[src/rtl/round_scheduler.sv]
// round_scheduler
//   Sequences a multi-round baccarat session around the per-round dealing FSM.
//   Each round it pulses round_start, waits for round_done, tallies the win
//   lights, deducts the cards dealt from the shoe, and requests a reshuffle
//   whenever fewer than 6 cards remain before a round.
//
// Optional feature macro: ROUND_WATCHDOG_EN
//   Defined   : WAIT is guarded by a TIMEOUT-cycle watchdog that sets the sticky
//               timeout_err flag and ends the session.
//   Undefined : WAIT waits indefinitely; timeout_err is tied to 0.
//
// Handshakes: go is a level sampled only in IDLE; round_done is a one-cycle
// pulse honoured only in WAIT (its lights/cards_used are sampled with it);
// reshuffle_req is a level held until reshuffle_ack is seen in SHUFFLE.
//
// Ports
//   slow_clock                  sole clock, rising edge
//   resetb                      synchronous active-high reset
//   go, num_rounds              session start request / rounds to play
//   round_start                 one-cycle pulse to the dealing FSM
//   round_done, *_win_light,
//   cards_used                  end-of-round result from the dealing FSM
//   reshuffle_req/ack           shoe refill handshake
//   player_wins, dealer_wins,
//   ties                        saturating tallies
//   shoe_left                   cards remaining in shoe
//   busy, session_done          status
//   timeout_err                 sticky watchdog flag
//   dbg_state                   current FSM state encoding
module round_scheduler #(
  parameter int ROUNDS_W    = 4,
  parameter int COUNT_W     = 8,
  parameter int HOLD_CYCLES = 4,
  parameter int SHOE_CARDS  = 52,
  parameter int TIMEOUT     = 64
) (
  input  logic                slow_clock,
  input  logic                resetb,
  input  logic                go,
  input  logic [ROUNDS_W-1:0] num_rounds,
  output logic                round_start,
  input  logic                round_done,
  input  logic                player_win_light,
  input  logic                dealer_win_light,
  input  logic [2:0]          cards_used,
  output logic                reshuffle_req,
  input  logic                reshuffle_ack,
  output logic [COUNT_W-1:0]  player_wins,
  output logic [COUNT_W-1:0]  dealer_wins,
  output logic [COUNT_W-1:0]  ties,
  output logic [5:0]          shoe_left,
  output logic                busy,
  output logic                session_done,
  output logic                timeout_err,
  output logic [2:0]          dbg_state
);

  localparam logic [2:0] S_IDLE    = 3'd0;
  localparam logic [2:0] S_CHECK   = 3'd1;
  localparam logic [2:0] S_SHUFFLE = 3'd2;
  localparam logic [2:0] S_START   = 3'd3;
  localparam logic [2:0] S_WAIT    = 3'd4;
  localparam logic [2:0] S_HOLD    = 3'd5;
  localparam logic [2:0] S_DONE    = 3'd6;

  // A hold of 0 cycles still spends one cycle in HOLD.
  localparam int         HOLD_MAX  = (HOLD_CYCLES < 1) ? 1 : HOLD_CYCLES;
  localparam logic [15:0] HOLD_LAST = 16'(HOLD_MAX - 1);
  localparam logic [5:0]  SHOE_INIT = 6'(SHOE_CARDS);
  localparam logic [5:0]  SHOE_MIN  = 6'd6;
  localparam logic [COUNT_W-1:0] CNT_MAX = '1;

  logic [2:0]          state_q, state_d;
  logic [ROUNDS_W-1:0] rounds_q, rounds_d;
  logic [COUNT_W-1:0]  pw_q, pw_d, dw_q, dw_d, tie_q, tie_d;
  logic [5:0]          shoe_q, shoe_d;
  logic [15:0]         hold_q, hold_d;
  logic                tmo_q, tmo_d;

  function automatic logic [COUNT_W-1:0] sat_inc(input logic [COUNT_W-1:0] v);
    return (v == CNT_MAX) ? v : v + 1'b1;
  endfunction

`ifdef ROUND_WATCHDOG_EN
  localparam logic [15:0] TO_LAST = 16'(TIMEOUT - 1);
  logic [15:0] wd_q, wd_d;
`else
  logic unused_timeout;
  assign unused_timeout = (TIMEOUT != 0);
`endif

  always_comb begin
    state_d  = state_q;
    rounds_d = rounds_q;
    pw_d     = pw_q;
    dw_d     = dw_q;
    tie_d    = tie_q;
    shoe_d   = shoe_q;
    hold_d   = hold_q;
    tmo_d    = tmo_q;
`ifdef ROUND_WATCHDOG_EN
    wd_d     = wd_q;
`endif
    case (state_q)
      S_IDLE: begin
        if (go) begin
          rounds_d = num_rounds;
          pw_d     = '0;
          dw_d     = '0;
          tie_d    = '0;
          tmo_d    = 1'b0;
          state_d  = (num_rounds == '0) ? S_DONE : S_CHECK;
        end
      end
      S_CHECK: state_d = (shoe_q < SHOE_MIN) ? S_SHUFFLE : S_START;
      S_SHUFFLE: begin
        if (reshuffle_ack) begin
          shoe_d  = SHOE_INIT;
          state_d = S_START;
        end
      end
      S_START: begin
        state_d = S_WAIT;
`ifdef ROUND_WATCHDOG_EN
        wd_d    = '0;
`endif
      end
      S_WAIT: begin
        // round_done on the final watchdog cycle still completes the round.
        if (round_done) begin
          case ({player_win_light, dealer_win_light})
            2'b10:   pw_d  = sat_inc(pw_q);
            2'b01:   dw_d  = sat_inc(dw_q);
            2'b11:   tie_d = sat_inc(tie_q);
            default: ;
          endcase
          shoe_d   = ({3'b000, cards_used} > shoe_q) ? 6'd0
                                                     : shoe_q - {3'b000, cards_used};
          rounds_d = rounds_q - 1'b1;
          hold_d   = '0;
          state_d  = S_HOLD;
        end
`ifdef ROUND_WATCHDOG_EN
        else if (wd_q == TO_LAST) begin
          tmo_d   = 1'b1;
          state_d = S_DONE;
        end else begin
          wd_d = wd_q + 1'b1;
        end
`endif
      end
      S_HOLD: begin
        if (hold_q == HOLD_LAST) begin
          state_d = (rounds_q == '0) ? S_DONE : S_CHECK;
        end else begin
          hold_d = hold_q + 1'b1;
        end
      end
      S_DONE: if (!go) state_d = S_IDLE;
      default: state_d = S_IDLE;
    endcase
  end

  always_ff @(posedge slow_clock) begin
    if (resetb) begin
      state_q  <= S_IDLE;
      rounds_q <= '0;
      pw_q     <= '0;
      dw_q     <= '0;
      tie_q    <= '0;
      shoe_q   <= SHOE_INIT;
      hold_q   <= '0;
      tmo_q    <= 1'b0;
`ifdef ROUND_WATCHDOG_EN
      wd_q     <= '0;
`endif
    end else begin
      state_q  <= state_d;
      rounds_q <= rounds_d;
      pw_q     <= pw_d;
      dw_q     <= dw_d;
      tie_q    <= tie_d;
      shoe_q   <= shoe_d;
      hold_q   <= hold_d;
      tmo_q    <= tmo_d;
`ifdef ROUND_WATCHDOG_EN
      wd_q     <= wd_d;
`endif
    end
  end

  assign round_start   = (state_q == S_START);
  assign reshuffle_req = (state_q == S_SHUFFLE);
  assign busy          = (state_q != S_IDLE) && (state_q != S_DONE);
  assign session_done  = (state_q == S_DONE);
  assign player_wins   = pw_q;
  assign dealer_wins   = dw_q;
  assign ties          = tie_q;
  assign shoe_left     = shoe_q;
`ifdef ROUND_WATCHDOG_EN
  assign timeout_err   = tmo_q;
`else
  assign timeout_err   = 1'b0;
`endif
  assign dbg_state     = state_q;

endmodule

[config.mk]
export PLATFORM = ihp-sg13g2
export DESIGN_NAME = round_scheduler
export DESIGN_NICKNAME = d
export VERILOG_FILES = /design/src/rtl/round_scheduler.sv
export SDC_FILE = /design/constraint.sdc
export NUM_CORES = 1
export LEC_CHECK = 0
export ABC_AREA = 1
export BUFFER_PORTS_ARGS = -buffer_cell sg13g2_buf_1
export CORE_MARGIN = 20
export CORE_UTILIZATION = 57
export DETAILED_ROUTE_END_ITERATION = 8
export HOLD_SLACK_MARGIN = 0.05
export PLACE_DENSITY = 0.83
export SYNTH_ARGS = -nofsm -noshare
export SYNTH_HDL_FRONTEND = slang
export SYNTH_SLANG_ARGS = --single-unit
[constraint.sdc]
create_clock -name slow_clock -period 1.45 [get_ports slow_clock]
set_input_delay 0.3625 -clock slow_clock [delete_from_list [all_inputs] [get_ports slow_clock]]
set_output_delay 0.3625 -clock slow_clock [all_outputs]
set_load 0.01 [all_outputs]
Word-level counts from Yosys, hierarchy flattened

Index checks and enable logic that the tools add are counted.
W data, S select, Z words.

Output and inout port bits: 38
Memory bits (read-only): 0
Register bits: 53
Logic and storage cells: 88
Memories: 0
Bits in writable memories: 0
Input bits: 14
Bits in latches: 0

Eq/ne operators: 26
Shift operators: 0
Multiply operators: 0
Order comparisons: 2
Muxes and demuxes: 32
Bitwise gates (word level): 0
$add $sub $neg: 6
Div/mod/pow operators: 0
Reductions and logical operators: 15

Operator list:

| kind                    | number |
|---|---|
| $mux W8                 | 10 |
| $pmux W8 S2             | 3 |
| $mux W16                | 2 |
| $pmux W16 S2            | 1 |
| $add A8 B1 Y8 const B   | 3 |
| $eq A8 B8 Y1 const B    | 3 |
| $mux W3                 | 7 |
| $pmux W3 S7             | 1 |
| $reduce_and A5 Y1       | 4 |
| $mux W6                 | 3 |
| $ne A2 B2 Y1 const B    | 9 |
| $add A16 B1 Y16 const B | 1 |
| $eq A16 B2 Y1 const B   | 1 |
| $pmux W6 S2             | 1 |
| $eq A3 B3 Y1 const B    | 3 |
| $reduce_and A3 Y1       | 3 |
| $logic_not A4 Y1        | 2 |
| $mux W4                 | 2 |
| $pmux W4 S2             | 1 |
| $eq A3 B2 Y1 const B    | 2 |
| $gt A3 B6 Y1            | 1 |
| $lt A6 B3 Y1 const B    | 1 |
| $ne A2 B1 Y1 const B    | 3 |
| $reduce_bool A2 Y1      | 3 |
| 10 further kinds        | 11 |

Longest topological paths before layout

Gate-level depths: netlist of the first run.

Word-level depth: 5
Gate-level depth with buffers: 13

Worst setup path before layout of the first run

No wires, ideal clock.

Kind: register -> register
From: reg dw_q[1] (netlist: dealer_wins[1])
To: reg dw_q[4] (netlist: dealer_wins[4])
Path buffers: 0
Required time: 1.332 ns
Clock period less this slack: 1.232 ns
Arrival: 1.114 ns
Path slack: 0.218 ns
Cell stages (with the launch flop): 14
Path through: dfrbpq_1 > nand2_2 > nor2_2 > nand2_2 > nor2_2 > nand2_2 > nor2_2 > inv_1 > o21ai_1 > nand2_1 > nand2_2 > inv_4 > o21ai_1 > and3_1

Longest elaborated chain between the ends: 5

RTL lines:

| element                | line | RTL |
|---|---|---|
| from (decl)            | 75   | `logic [COUNT_W-1:0] pw_q, pw_d, dw_q, dw_d, tie_q, tie_d;` |
| from (signal assigned) | 181  | `dw_q <= dw_d;` |
| $add A8 B1 Y8          | 81   | `return (v == CNT_MAX) ? v : v + 1'b1;` |
| $mux W8                | 81   |  |
| $mux W8                | 131  | `case ({player_win_light, dealer_win_light})` |
| $mux W8                | 130  | `if (round_done) begin` |
| $pmux W8 S2            | 104  | `case (state_q)` |

Several ways; a longest one is shown, not always the timed one. The select of a mux whose other input is x is not followed.
A chain may end at the register's enable or synchronous reset.

Worst setup path in the final report of the first run

From: reg dw_q[1] (netlist: dealer_wins[1])
To: reg dw_q[5] (netlist: dealer_wins[5])

The elaborated chain is that of the path after synthesis.

==> results of run 1 <==
placed cells by master (no fill, tap or decap), types with 2 or more instances in the layout:
cell / Yosys / final
sg13g2_buf_2: 0 / 4
sg13g2_nand2b_1: 6 / 6
sg13g2_nand3b_1: 6 / 6
sg13g2_nor2b_1: 6 / 5
sg13g2_tiehi: 1 / 53
sg13g2_a221oi_1: 2 / 2
sg13g2_xor2_1: 3 / 3
sg13g2_nor4_1: 5 / 5
sg13g2_a21oi_2: 1 / 2
sg13g2_buf_8: 1 / 2
sg13g2_inv_2: 4 / 4
sg13g2_o21ai_1: 33 / 33
sg13g2_and3_1: 5 / 5
sg13g2_a21oi_1: 38 / 37
sg13g2_nand2_1: 45 / 43
sg13g2_nor3_2: 4 / 9
sg13g2_inv_1: 51 / 54
sg13g2_nand4_1: 7 / 7
sg13g2_nand3_1: 9 / 9
sg13g2_a21o_1: 2 / 2
sg13g2_inv_4: 2 / 2
sg13g2_nor3_1: 29 / 24
sg13g2_nor2_1: 46 / 43
sg13g2_dfrbpq_2: 0 / 7
sg13g2_buf_4: 0 / 10
sg13g2_dfrbpq_1: 53 / 46
sg13g2_nor2_2: 10 / 13
sg13g2_nand2_2: 13 / 15
sg13g2_buf_1: 8 / 93
power by group:
part	total [mW]	internal, mW	switching [mW]
logic	1.54	0.555	0.989
clock network	0.546	0.235	0.310
registers	2.38	2.26	0.127
critical path: stages (launching register included):
cell and delay, ns:
sg13g2_dfrbpq_2 0.21, sg13g2_nand2_2 0.06, sg13g2_nor2_2 0.10, sg13g2_nand2_2 0.09, sg13g2_nor2_2 0.11, sg13g2_nand2_2 0.08, sg13g2_nor2_2 0.09, sg13g2_inv_1 0.05
sg13g2_o21ai_1 0.10, sg13g2_nand2_1 0.08, sg13g2_nand2_2 0.07, sg13g2_inv_4 0.05, sg13g2_buf_1 0.07, sg13g2_a21oi_1 0.09, sg13g2_nor3_1 0.07
per-layer routing:
| metal | part of all wire | wire (microns) |
|---|---|---|
| Metal2 | 0.58 | 6500 |
| Metal3 | 0.35 | 3950 |
| Metal4 | 0.066 | 735 |
| Metal5 | 0 | 0 |
area by class of cell:
type,instances,area share
clock inverter,3,0.00240
inverter,57,0.0482
sequential,53,0.383
clock buffer,9,0.0192
timing repair buffer,100,0.114
tie,54,0.0576
multi-input combinational,273,0.376
per-stage QoR:
step	power [mW]	setup slack (ns)	area, sq um
2_1_floorplan	3.33	0.218	5890
3_3_place_gp	3.71	0.0939	6350
3_5_place_dp	3.76	0.0113	6350
4_1_cts	4.30	0.0326	6490
5_1_grt	4.74	-0.178	6810
6_report	4.47	0.00246	6810
worst min-delay path by stage:
stage / to / slack (ns) / start / cells after the start
after floorplan: hold_q[0]$_SDFFE_PP0P_ / 0.28 / hold_q[0]$_SDFFE_PP0P_ / 2
after global placement: player_wins[7]$_SDFFE_PP0P_ / 0.28 / player_wins[7]$_SDFFE_PP0P_ / 2
after detailed placement: player_wins[7]$_SDFFE_PP0P_ / 0.29 / player_wins[7]$_SDFFE_PP0P_ / 2
after CTS: player_wins[7]$_SDFFE_PP0P_ / 0.30 / player_wins[7]$_SDFFE_PP0P_ / 2
after global routing: player_wins[7]$_SDFFE_PP0P_ / 0.32 / player_wins[7]$_SDFFE_PP0P_ / 2
final: player_wins[7]$_SDFFE_PP0P_ / 0.31 / player_wins[7]$_SDFFE_PP0P_ / 2
cell families (layout without fill, tap and decap cells):
family | after synthesis | in the layout
AND/OR/NAND/NOR | 192 | 192
AO/OA/AOI/OAI | 77 | 77
buffers and inverters | 66 | 169
flip-flops | 53 | 53
XOR/XNOR | 4 | 4
other | 2 | 54
what timing repair did:
action | 4_1_cts | 5_1_grt
hold buffers | 0 | 0
gates resized for setup | 0 | 28
endpoints found under the setup margin | 0 | 28
setup buffers | 0 | 27
flip-flops by register name, indices dropped and copies added (netlist names):
name	flops
hold_q	16
dealer_wins	8
player_wins	8
ties	8
shoe_left	6
rounds_q	4
dbg_state	3
==> results.md, run 1 <==
- Final RePlAce weighted congestion: 0.472
- Total routed wirelength: 11200 microns
- IR drop worst, VDD: about 8.2 mV
- Data required, critical path: 1.55 ns
- Diodes inserted: 0
- Area share of the leading cell type in the synthesized netlist: 0.471
- Worst setup startpoint: dealer_wins[1]$_SDFFE_PP0P_
- Data arrival time of the critical path: 1.55 ns
- Floorplan die width: approximately 140 microns
- Number of routed nets with antenna violations: 0
- Top cell type by total area after synthesis: sg13g2_dfrbpq_1
- Crit path launch type: flip-flop
- Metal3 demand-to-capacity share in global routing: 0.0992
- Worst hold-check path type: flip-flop to flip-flop
- Metal4 GRT Util: 0.00121
- Layout Utilization: 0.736
- Warning count from the yosys run: 1
- Clock buffer count from CTS: 9
- Max Clk Rate: 0.691 GHz
- Via count: 3056
- Placed wire-length estimate: between 8000 and 9000 microns
- Register clock-pin slew on the reported worst setup and hold paths: around 0.050 ns
- Reported leakage power: 187 nW
- End of the worst register-to-register path: dealer_wins[5]$_SDFFE_PP0P_
- Initial detailed-routing violation count: 254
- Count of input and output buffers: 50
- Rel. slew slack: 0.905
- Area of the multi-input gates: 2560 sq um
- Multiplexer fraction of the synthesized cell area: 0
- Global-route wire length before repair: 17200 microns
- Via count of the first global-routing pass: roughly 2800
- Reg2Reg Depth: 14
- H-Tree Level Count: 3
- Most used standard cell by instance count after synthesis: sg13g2_dfrbpq_1
- Final count of negative-setup-slack endpoints: 0
- Detailed-routing iteration count for the pre-antenna-repair pass: 4
- Count of fill cells added during filler insertion: 420
- Final Skew: 0.00700 ns
- Top cells by count, synth: sg13g2_dfrbpq_1, sg13g2_inv_1, sg13g2_nor2_1
- Number of top-level pins: 52
- Share of synthesized area occupied by flip-flops and latches: 0.471
- Clock root cell: sg13g2_buf_4
- Clock sinks: 53
- Area fraction in and, or, nand and nor cells after synthesis: 0.311
- Vias per cell: between 5 and 6
- Cell count after placement: 510
- Count of nets after finishing: ~560
- Worst hold margin: 0.306 ns
- Fraction of layout instances using a drive strength above 1: 0.126
- Combined global-route utilization of all metal layers: 0.0763
- Clock insertion delay at the later pin of the skew report: 0.23 ns
- Most used DFF post-synth: sg13g2_dfrbpq_1
- Max-slew violations: 0
- Final hold violation count: 0
- Pin count of the biggest net entering global routing: 9
- TAP cells: 0
- Post-synthesis instance total: 394
- Worst setup path endpoint: dealer_wins[5]$_SDFFE_PP0P_
- Die Height: 138 microns
- Main area contributors after synthesis: sg13g2_dfrbpq_1, sg13g2_a21oi_1, sg13g2_nor2_1
- Ratio of total power to cell area: 657 nW/um^2
- GRT Max-Usage Layer: Metal2
- Largest family of logic cells by synthesized area: simple AND/OR/NAND/NOR gates
- Area growth from synthesis to final layout: 23.4%
- WS Path Type: flip-flop to flip-flop
- Max-fanout violation count: 0
- Global-route congestion overflow total: 0
- RSZ-0062 raised after global routing: yes
- Post-Syn Area per Cell: 14.0 sq um
- Maximum fanout along the worst path: 5
- Crit path capture type: flip-flop
- Worst reg-to-reg setup slack: 0.002 ns
- Number of DRC violations after detailed routing: 0
- Clock period minus final worst setup slack: approximately 1.4 ns
- Startpoint of the lowest-slack register-to-register path: dealer_wins[1]$_SDFFE_PP0P_
- Full die area: between 15000 and 20000 sq um
- Total number of placement rows: 25
- Share of the clock period used by the worst path after layout: 0.998
- Library cells used by synthesis: 30
- Status: completed
- Sequential standard cell area: 2610 sq um
- Clock tree from TritonCTS: done
- Starting utilization of the core area: 0.596
- Flip-flop and latch count after synthesis: 53
- Final non-filler cell total: between 500 and 600
- Number of max-capacitance violations reported: 0
- Core region area: 9250 sq um
- Setup TNS Final: 0 ns
- Actual slew at the worst max-slew pin: 0.239 ns
- Post-synthesis instance area: between 5000 and 6000 sq um
- Initial antenna violation count: 0
- XOR/XNOR Fraction of Synth Area: 0.0105
- Average wire per cell in the routed design: 20.4 microns
- Buffers from clock root to sink, at most: 2
- Complex-gate fraction of the synthesized area: 0.131
- GR Metal2 Demand/Resource: 0.221
(Power assumes the default switching activity.)
==> run 2, diff against run 1 <==
- SETUP_SLACK_MARGIN: default -> 0.3
==> run 2 against run 1 <==
Net effect: the run now ends with negative setup slack unresolved; final cell count is 23% higher; largest cell class is now multi-input combinational cells; setup slack lost 0.12 ns; via count grew 52%; count of clock-buffer cells in the layout up 4; clock skew increased by 0.012 ns; largest power group is now combinational cells; register-to-register slack got worse by 0.12 ns.
==> results.md, run 2 (synthesis results as in run 1) <==
- Register clock-pin slew on the reported worst setup and hold paths: 0.07 ns
- Clock period minus final worst setup slack: around 1.6 ns
- Final non-filler cell total: between 600 and 700
- Worst setup startpoint: dealer_wins[0]$_SDFFE_PP0P_
- Clock tree from TritonCTS: done
- Via count: about 4600
- Failing checks: negative setup slack
- TAP cells: 0
- Worst reg-to-reg setup slack: -0.12 ns
- End of the worst register-to-register path: dealer_wins[1]$_SDFFE_PP0P_
- Initial antenna violation count: 0
- Final standard cell area without fillers: 8710 sq um
- Final hold violation count: 0
- Final RePlAce weighted congestion: 0.489
- Share of the clock period used by the worst path after layout: 1.08
- RSZ-0062 raised after global routing: yes
- Count of input and output buffers: 50
- Sequential standard cell area: 2640 sq um
- Placed wire-length estimate: 8510 microns
- Pre-CTS worst setup slack: between 0.02 and 0.025 ns
- Routed wl Metal3: between 7000 and 8000 microns
- Clock insertion delay at the later pin of the skew report: approximately 0.26 ns
- Ratio of total power to cell area: 726 nW/um^2
- Worst hold margin: 0.323 ns
- Crit path capture type: flip-flop
- Average wire per cell in the routed design: 33.8 microns
- Largest register by flop count: hold_q
- Max-slew violations: 0
- H-Tree Level Count: 3
- Starting utilization of the core area: 0.596
- Floorplan die width: 138 microns
- Combined global-route utilization of all metal layers: 0.106
- Buffers from clock root to sink, at most: 2
- Diodes inserted: 0
- Slack of the critical path: -0.117 ns
- Detailed-routing iteration count for the pre-antenna-repair pass: 5
- Clock power share: 0.103
- Data required, critical path: 1.58 ns
- Worst setup path endpoint: dealer_wins[1]$_SDFFE_PP0P_
- Clock buffer count from CTS: 9
- Initial detailed-routing violation count: 687
- Number of max-capacitance violations reported: 0
- Count of fill cells added during filler insertion: 182
- Psw: 2.32 mW
- Routed length on Metal2: around 9700 microns
- Total routed wirelength: 22800 microns
- IR drop worst, VDD: about 11 mV
- Area of the multi-input gates: 2910 sq um
- Number of routed nets with antenna violations: 0
- Via count of the first global-routing pass: 3497
- Area growth from synthesis to final layout: 57.8%
- Clock sinks: 53
- Rel. slew slack: 0.896
- Clock root cell: sg13g2_buf_4
- Fraction of power consumed by sequential logic: 0.383
- Cts hold-fix bufs: 0
- Leading cell type in the layout, fill and taps excluded: sg13g2_buf_1
- Combinational share of power: 0.515
- Routed Metal4 length: 5130 microns
- Global-route congestion overflow total: 0
- Pin count of the biggest net entering global routing: 9
- Final count of negative-setup-slack endpoints: 16
- Max Clk Rate: 0.638 GHz
- Core region area: 9250 sq um
- Die Height: 138 microns
- Fraction of layout instances using a drive strength above 1: 0.333
- Worst hold-check path type: flip-flop to flip-flop
- Reported leakage power: 127 nW
- Startpoint of the lowest-slack register-to-register path: dealer_wins[0]$_SDFFE_PP0P_
- Count of nets after finishing: 685
- Reg2Reg Depth: 14
- Final Skew: 0.0194 ns
- Full die area: 19200 sq um
- Placed cell area: 6400 sq um
- Crit path launch type: flip-flop
- Maximum fanout along the worst path: 6
- Vias per cell: between 6 and 7
- Switching power share of the total: 0.366
- Data arrival time of the critical path: 1.70 ns
- Status: complete, but fails checks
- Number of flip-flops in the largest register: 16
- Internal Dissipation: 4.01 mW
- Global-route wire length before repair: 22800 microns
- Max-fanout violation count: 0
- Cell count after placement: about 510
- Number of top-level pins: between 50 and 60
- Most frequent cells in the layout: sg13g2_buf_1, sg13g2_tiehi, sg13g2_inv_1
- Overall power of the completed layout: 6.32 mW
- Total number of placement rows: 25
- Actual slew at the worst max-slew pin: between 0.2 and 0.3 ns
- Number of DRC violations after detailed routing: 0
- WS Path Type: flip-flop to flip-flop
run 2: cell count changes in the layout (fill, tap and decap cells not counted), moves of 17 or more:
cell,previous run,this run
sg13g2_buf_1,93,168
sg13g2_buf_2,4,31
sg13g2_nor2_1,43,20
sg13g2_nor2_2,13,36
sg13g2_buf_8,2,23
sg13g2_dfrbpq_1,46,27
sg13g2_dfrbpq_2,7,26
sg13g2_a21oi_1,37,20
sg13g2_a21oi_2,2,19
run 2: worst min-delay path by stage:
stage                                           start                          end  slack [ns]  depth (start not counted)
final                     player_wins[7]$_SDFFE_PP0P_  player_wins[7]$_SDFFE_PP0P_        0.32                          2
after global routing      player_wins[7]$_SDFFE_PP0P_  player_wins[7]$_SDFFE_PP0P_        0.33                          2
after CTS                        ties[3]$_SDFFE_PP0P_         ties[3]$_SDFFE_PP0P_        0.32                          2
after detailed placement         ties[3]$_SDFFE_PP0P_         ties[3]$_SDFFE_PP0P_        0.30                          2
after global placement    player_wins[7]$_SDFFE_PP0P_  player_wins[7]$_SDFFE_PP0P_        0.29                          2
after floorplan                hold_q[0]$_SDFFE_PP0P_       hold_q[0]$_SDFFE_PP0P_        0.28                          2
run 2: cell type report:
class	count	area share
Multi-Input combinational cell	273	0.335
Sequential cell	53	0.304
Timing Repair Buffer	223	0.250
Inverter	57	0.0461
Tie cell	54	0.0450
Clock buffer	13	0.0183
Clock inverter	3	0.00188
run 2: per-layer routing:
metal | share of wire | track usage
Metal3 | 0.34 | 0.136
Metal4 | 0.22 | 0.0133
Metal2 | 0.43 | 0.295
Metal5 | 0.0064 | 0
run 2: worst max-delay path, cell delays in order (launching register included):
cell             delay [ns]
sg13g2_dfrbpq_2        0.21
sg13g2_nand2_2         0.07
sg13g2_nor2_2          0.09
sg13g2_nand2_2         0.08
sg13g2_nor2_2          0.09
sg13g2_nand2_2         0.09
sg13g2_nor2_2          0.08
sg13g2_inv_1           0.05
sg13g2_o21ai_1         0.12
sg13g2_nand2_1         0.11
sg13g2_nand2_2         0.09
sg13g2_inv_4           0.07
sg13g2_buf_8           0.09
sg13g2_o21ai_1         0.12
sg13g2_a21oi_1         0.07
run 2: power by group through the flow:
stage | clock network, mW | registers, mW | logic [mW]
after detailed placement | 0 | 2.43 | 1.38
after CTS | 0.615 | 2.38 | 1.94
final | 0.649 | 2.42 | 3.25
after global placement | 0 | 2.42 | 1.34
after floorplan | 0 | 2.43 | 0.963
after global routing | 0.689 | 2.43 | 3.39
run 2: repair_timing:
action	in CTS	in global routing
setup endpoints to repair	48	57
setup buffers	108	45
gates cloned	0	0
pin swaps	41	71
resized for setup	56	142
run 2: metrics by stage:
stage,setup TNS [ns],utilization
floorplan,0,-
global placement,0,0.692
detailed placement,0,0.692
CTS,0,0.825
global route,-2.13,0.941
finish,-0.889,0.941
==> run 3, diff against run 2 <==
- CTS_CLUSTER_SIZE: default -> 5
- MAX_ROUTING_LAYER: default -> Metal4
==> run 3 against run 2 <==
Net effect: the run still ends with negative setup slack unresolved; cell area is 0.75% lower; clock skew down 0.0073 ns; total power shrank 0.48%; worst hold slack gained 0.0014 ns; sequential share of layout area is 0.21 points higher; register-to-register slack hardly changed; critical path type unchanged; largest power group unchanged; highest routed layer is now Metal4.
==> results.md, run 3 (synthesis results as in run 1) <==
- Clock insertion delay at the later pin of the skew report: 0.26 ns
- Worst setup path endpoint: hold_q[14]$_SDFFE_PP0P_
- Share of the clock period used by the worst path after layout: 1.08
- Number of flip-flops in the largest register: 16
- Combined global-route utilization of all metal layers: 0.147
- Crit path launch type: flip-flop
- Detailed-routing iteration count for the pre-antenna-repair pass: 5
- Die Height: between 100 and 150 microns
- Register clock-pin slew on the reported worst setup and hold paths: 0.06 ns
- Average wire per cell in the routed design: 32.9 microns
- Clock root cell: sg13g2_buf_4
- Startpoint of the lowest-slack register-to-register path: hold_q[4]$_SDFFE_PP0P_
- Floorplan die width: 138 microns
- Final count of negative-setup-slack endpoints: 15
- Placed cell area: 6400 sq um
- RSZ-0062 raised after global routing: yes
- Core region area: ~9300 sq um
- Fraction of layout instances using a drive strength above 1: 0.328
- Clock buffer count from CTS: 9
- TAP cells: 0
- Count of input and output buffers: 50
- Actual slew at the worst max-slew pin: around 0.26 ns
- IR drop worst, VDD: about 14 mV
- Clock tree from TritonCTS: done
- Maximum fanout along the worst path: 5
- Reported leakage power: 130 nW
- Worst reg-to-reg setup slack: -0.12 ns
- Clock power share: 0.103
- Data required, critical path: ~1.6 ns
- Worst setup startpoint: hold_q[4]$_SDFFE_PP0P_
- Count of nets after finishing: 685
- Via count of the first global-routing pass: 3519
- Initial antenna violation count: 0
- Psw: 2.30 mW
- Total routed wirelength: about 22000 microns
- Slack of the critical path: -0.118 ns
- Number of max-capacitance violations reported: 0
- Internal Dissipation: 3.99 mW
- Via count: between 4000 and 5000
- Placed wire-length estimate: around 8500 microns
- H-Tree Level Count: 3
- Global-route wire length before repair: 22900 microns
- Final RePlAce weighted congestion: between 0.6 and 0.7
- Pin count of the biggest net entering global routing: 9
- Failing checks: negative setup slack
- Final hold violation count: 0
- Most frequent cells in the layout: sg13g2_buf_1, sg13g2_tiehi, sg13g2_inv_1
- Number of DRC violations after detailed routing: 0
- Initial detailed-routing violation count: 659
- Status: complete, but fails checks
- Combinational share of power: 0.513
- Fraction of power consumed by sequential logic: 0.384
- Full die area: 19200 sq um
- Max-slew violations: 0
- Buffers from clock root to sink, at most: 2
- Clock period minus final worst setup slack: approximately 1.6 ns
- Total number of placement rows: 25
- Area growth from synthesis to final layout: 56.6%
- WS Path Type: flip-flop to flip-flop
- Starting utilization of the core area: 0.596
- Diodes inserted: 0
- Rel. slew slack: 0.895
- Global-route congestion overflow total: 0
- Switching power share of the total: 0.366
- Clock sinks: 53
- Worst hold-check path type: flip-flop to flip-flop
- Reg2Reg Depth: 7
- Final Skew: 0.0121 ns
- Number of routed nets with antenna violations: 0
- Number of top-level pins: 52
- End of the worst register-to-register path: hold_q[14]$_SDFFE_PP0P_
- Ratio of total power to cell area: 728 nW/um^2
- Setup TNS Final: -0.805 ns
- Final standard cell area without fillers: 8640 sq um
- Crit path capture type: flip-flop
- Max-fanout violation count: 0
- Leading cell type in the layout, fill and taps excluded: sg13g2_buf_1
- Data arrival time of the critical path: 1.71 ns
- Largest register by flop count: hold_q
- Max Clk Rate: about 0.64 GHz
- Vias per cell: 6.70
==> run 3: area by class of cell <==
class	instances	area (sq um)
multi-input combinational	273	2920
sequential	53	2640
timing repair buffer	223	2120
fill	187	613
tie	54	392
inverter	57	390
clock buffer	13	160
clock inverter	3	16.3
==> run 3: worst max-delay path, stage by stage (launching register included) <==
cell	delay, ns
sg13g2_dfrbpq_1	0.23
sg13g2_nand3_1	0.24
sg13g2_nor3_2	0.19
sg13g2_nand4_1	0.19
sg13g2_nor3_2	0.24
sg13g2_nand2_1	0.15
sg13g2_nand2b_1	0.10
sg13g2_and3_1	0.13
==> run 3: repair_timing <==
action                     4_1_cts  5_1_grt
hold buffers                     0        0
setup endpoints to repair       48       57
pin swaps                       41       68
hold endpoints to repair         0        0
setup buffers                  108       45
gates resized for setup         56      134
==> run 3: worst min-delay path by stage <==
stage                                      startpoint                          end  slack, ns  depth (start not counted)
after floorplan                hold_q[0]$_SDFFE_PP0P_       hold_q[0]$_SDFFE_PP0P_       0.28                          2
after global placement    player_wins[7]$_SDFFE_PP0P_  player_wins[7]$_SDFFE_PP0P_       0.29                          2
after detailed placement         ties[3]$_SDFFE_PP0P_         ties[3]$_SDFFE_PP0P_       0.30                          2
after CTS                        ties[3]$_SDFFE_PP0P_         ties[3]$_SDFFE_PP0P_       0.32                          2
after global routing           hold_q[0]$_SDFFE_PP0P_       hold_q[0]$_SDFFE_PP0P_       0.33                          2
final                          hold_q[0]$_SDFFE_PP0P_       hold_q[0]$_SDFFE_PP0P_       0.32                          2
==> run 3: power by group through the flow <==
stage | Clock [mW] | Sequential, mW | Combinational (mW)
detailed placement | 0 | 2.43 | 1.38
global placement | 0 | 2.42 | 1.34
finish | 0.650 | 2.42 | 3.23
global route | 0.698 | 2.42 | 3.35
floorplan | 0 | 2.43 | 0.963
CTS | 0.615 | 2.38 | 1.94
==> run 3: layer usage <==
layer | GRT usage | routed length (microns)
Metal5 | - | 0
Metal4 | 0.0128 | 4590
Metal3 | 0.136 | 7890
Metal2 | 0.296 | 9750
==> run 3: stage by stage <==
step	hold WS (ns)	total power [mW]	cells	setup slack (ns)	util
detailed placement	0.299	3.81	507	0.0204	0.692
global route	0.332	6.47	676	-0.170	0.934
global placement	0.288	3.76	507	0.0781	0.692
floorplan	0.278	3.39	446	0.245	-
CTS	0.317	4.93	631	0.194	0.825
finish	0.324	6.29	676	-0.118	0.934
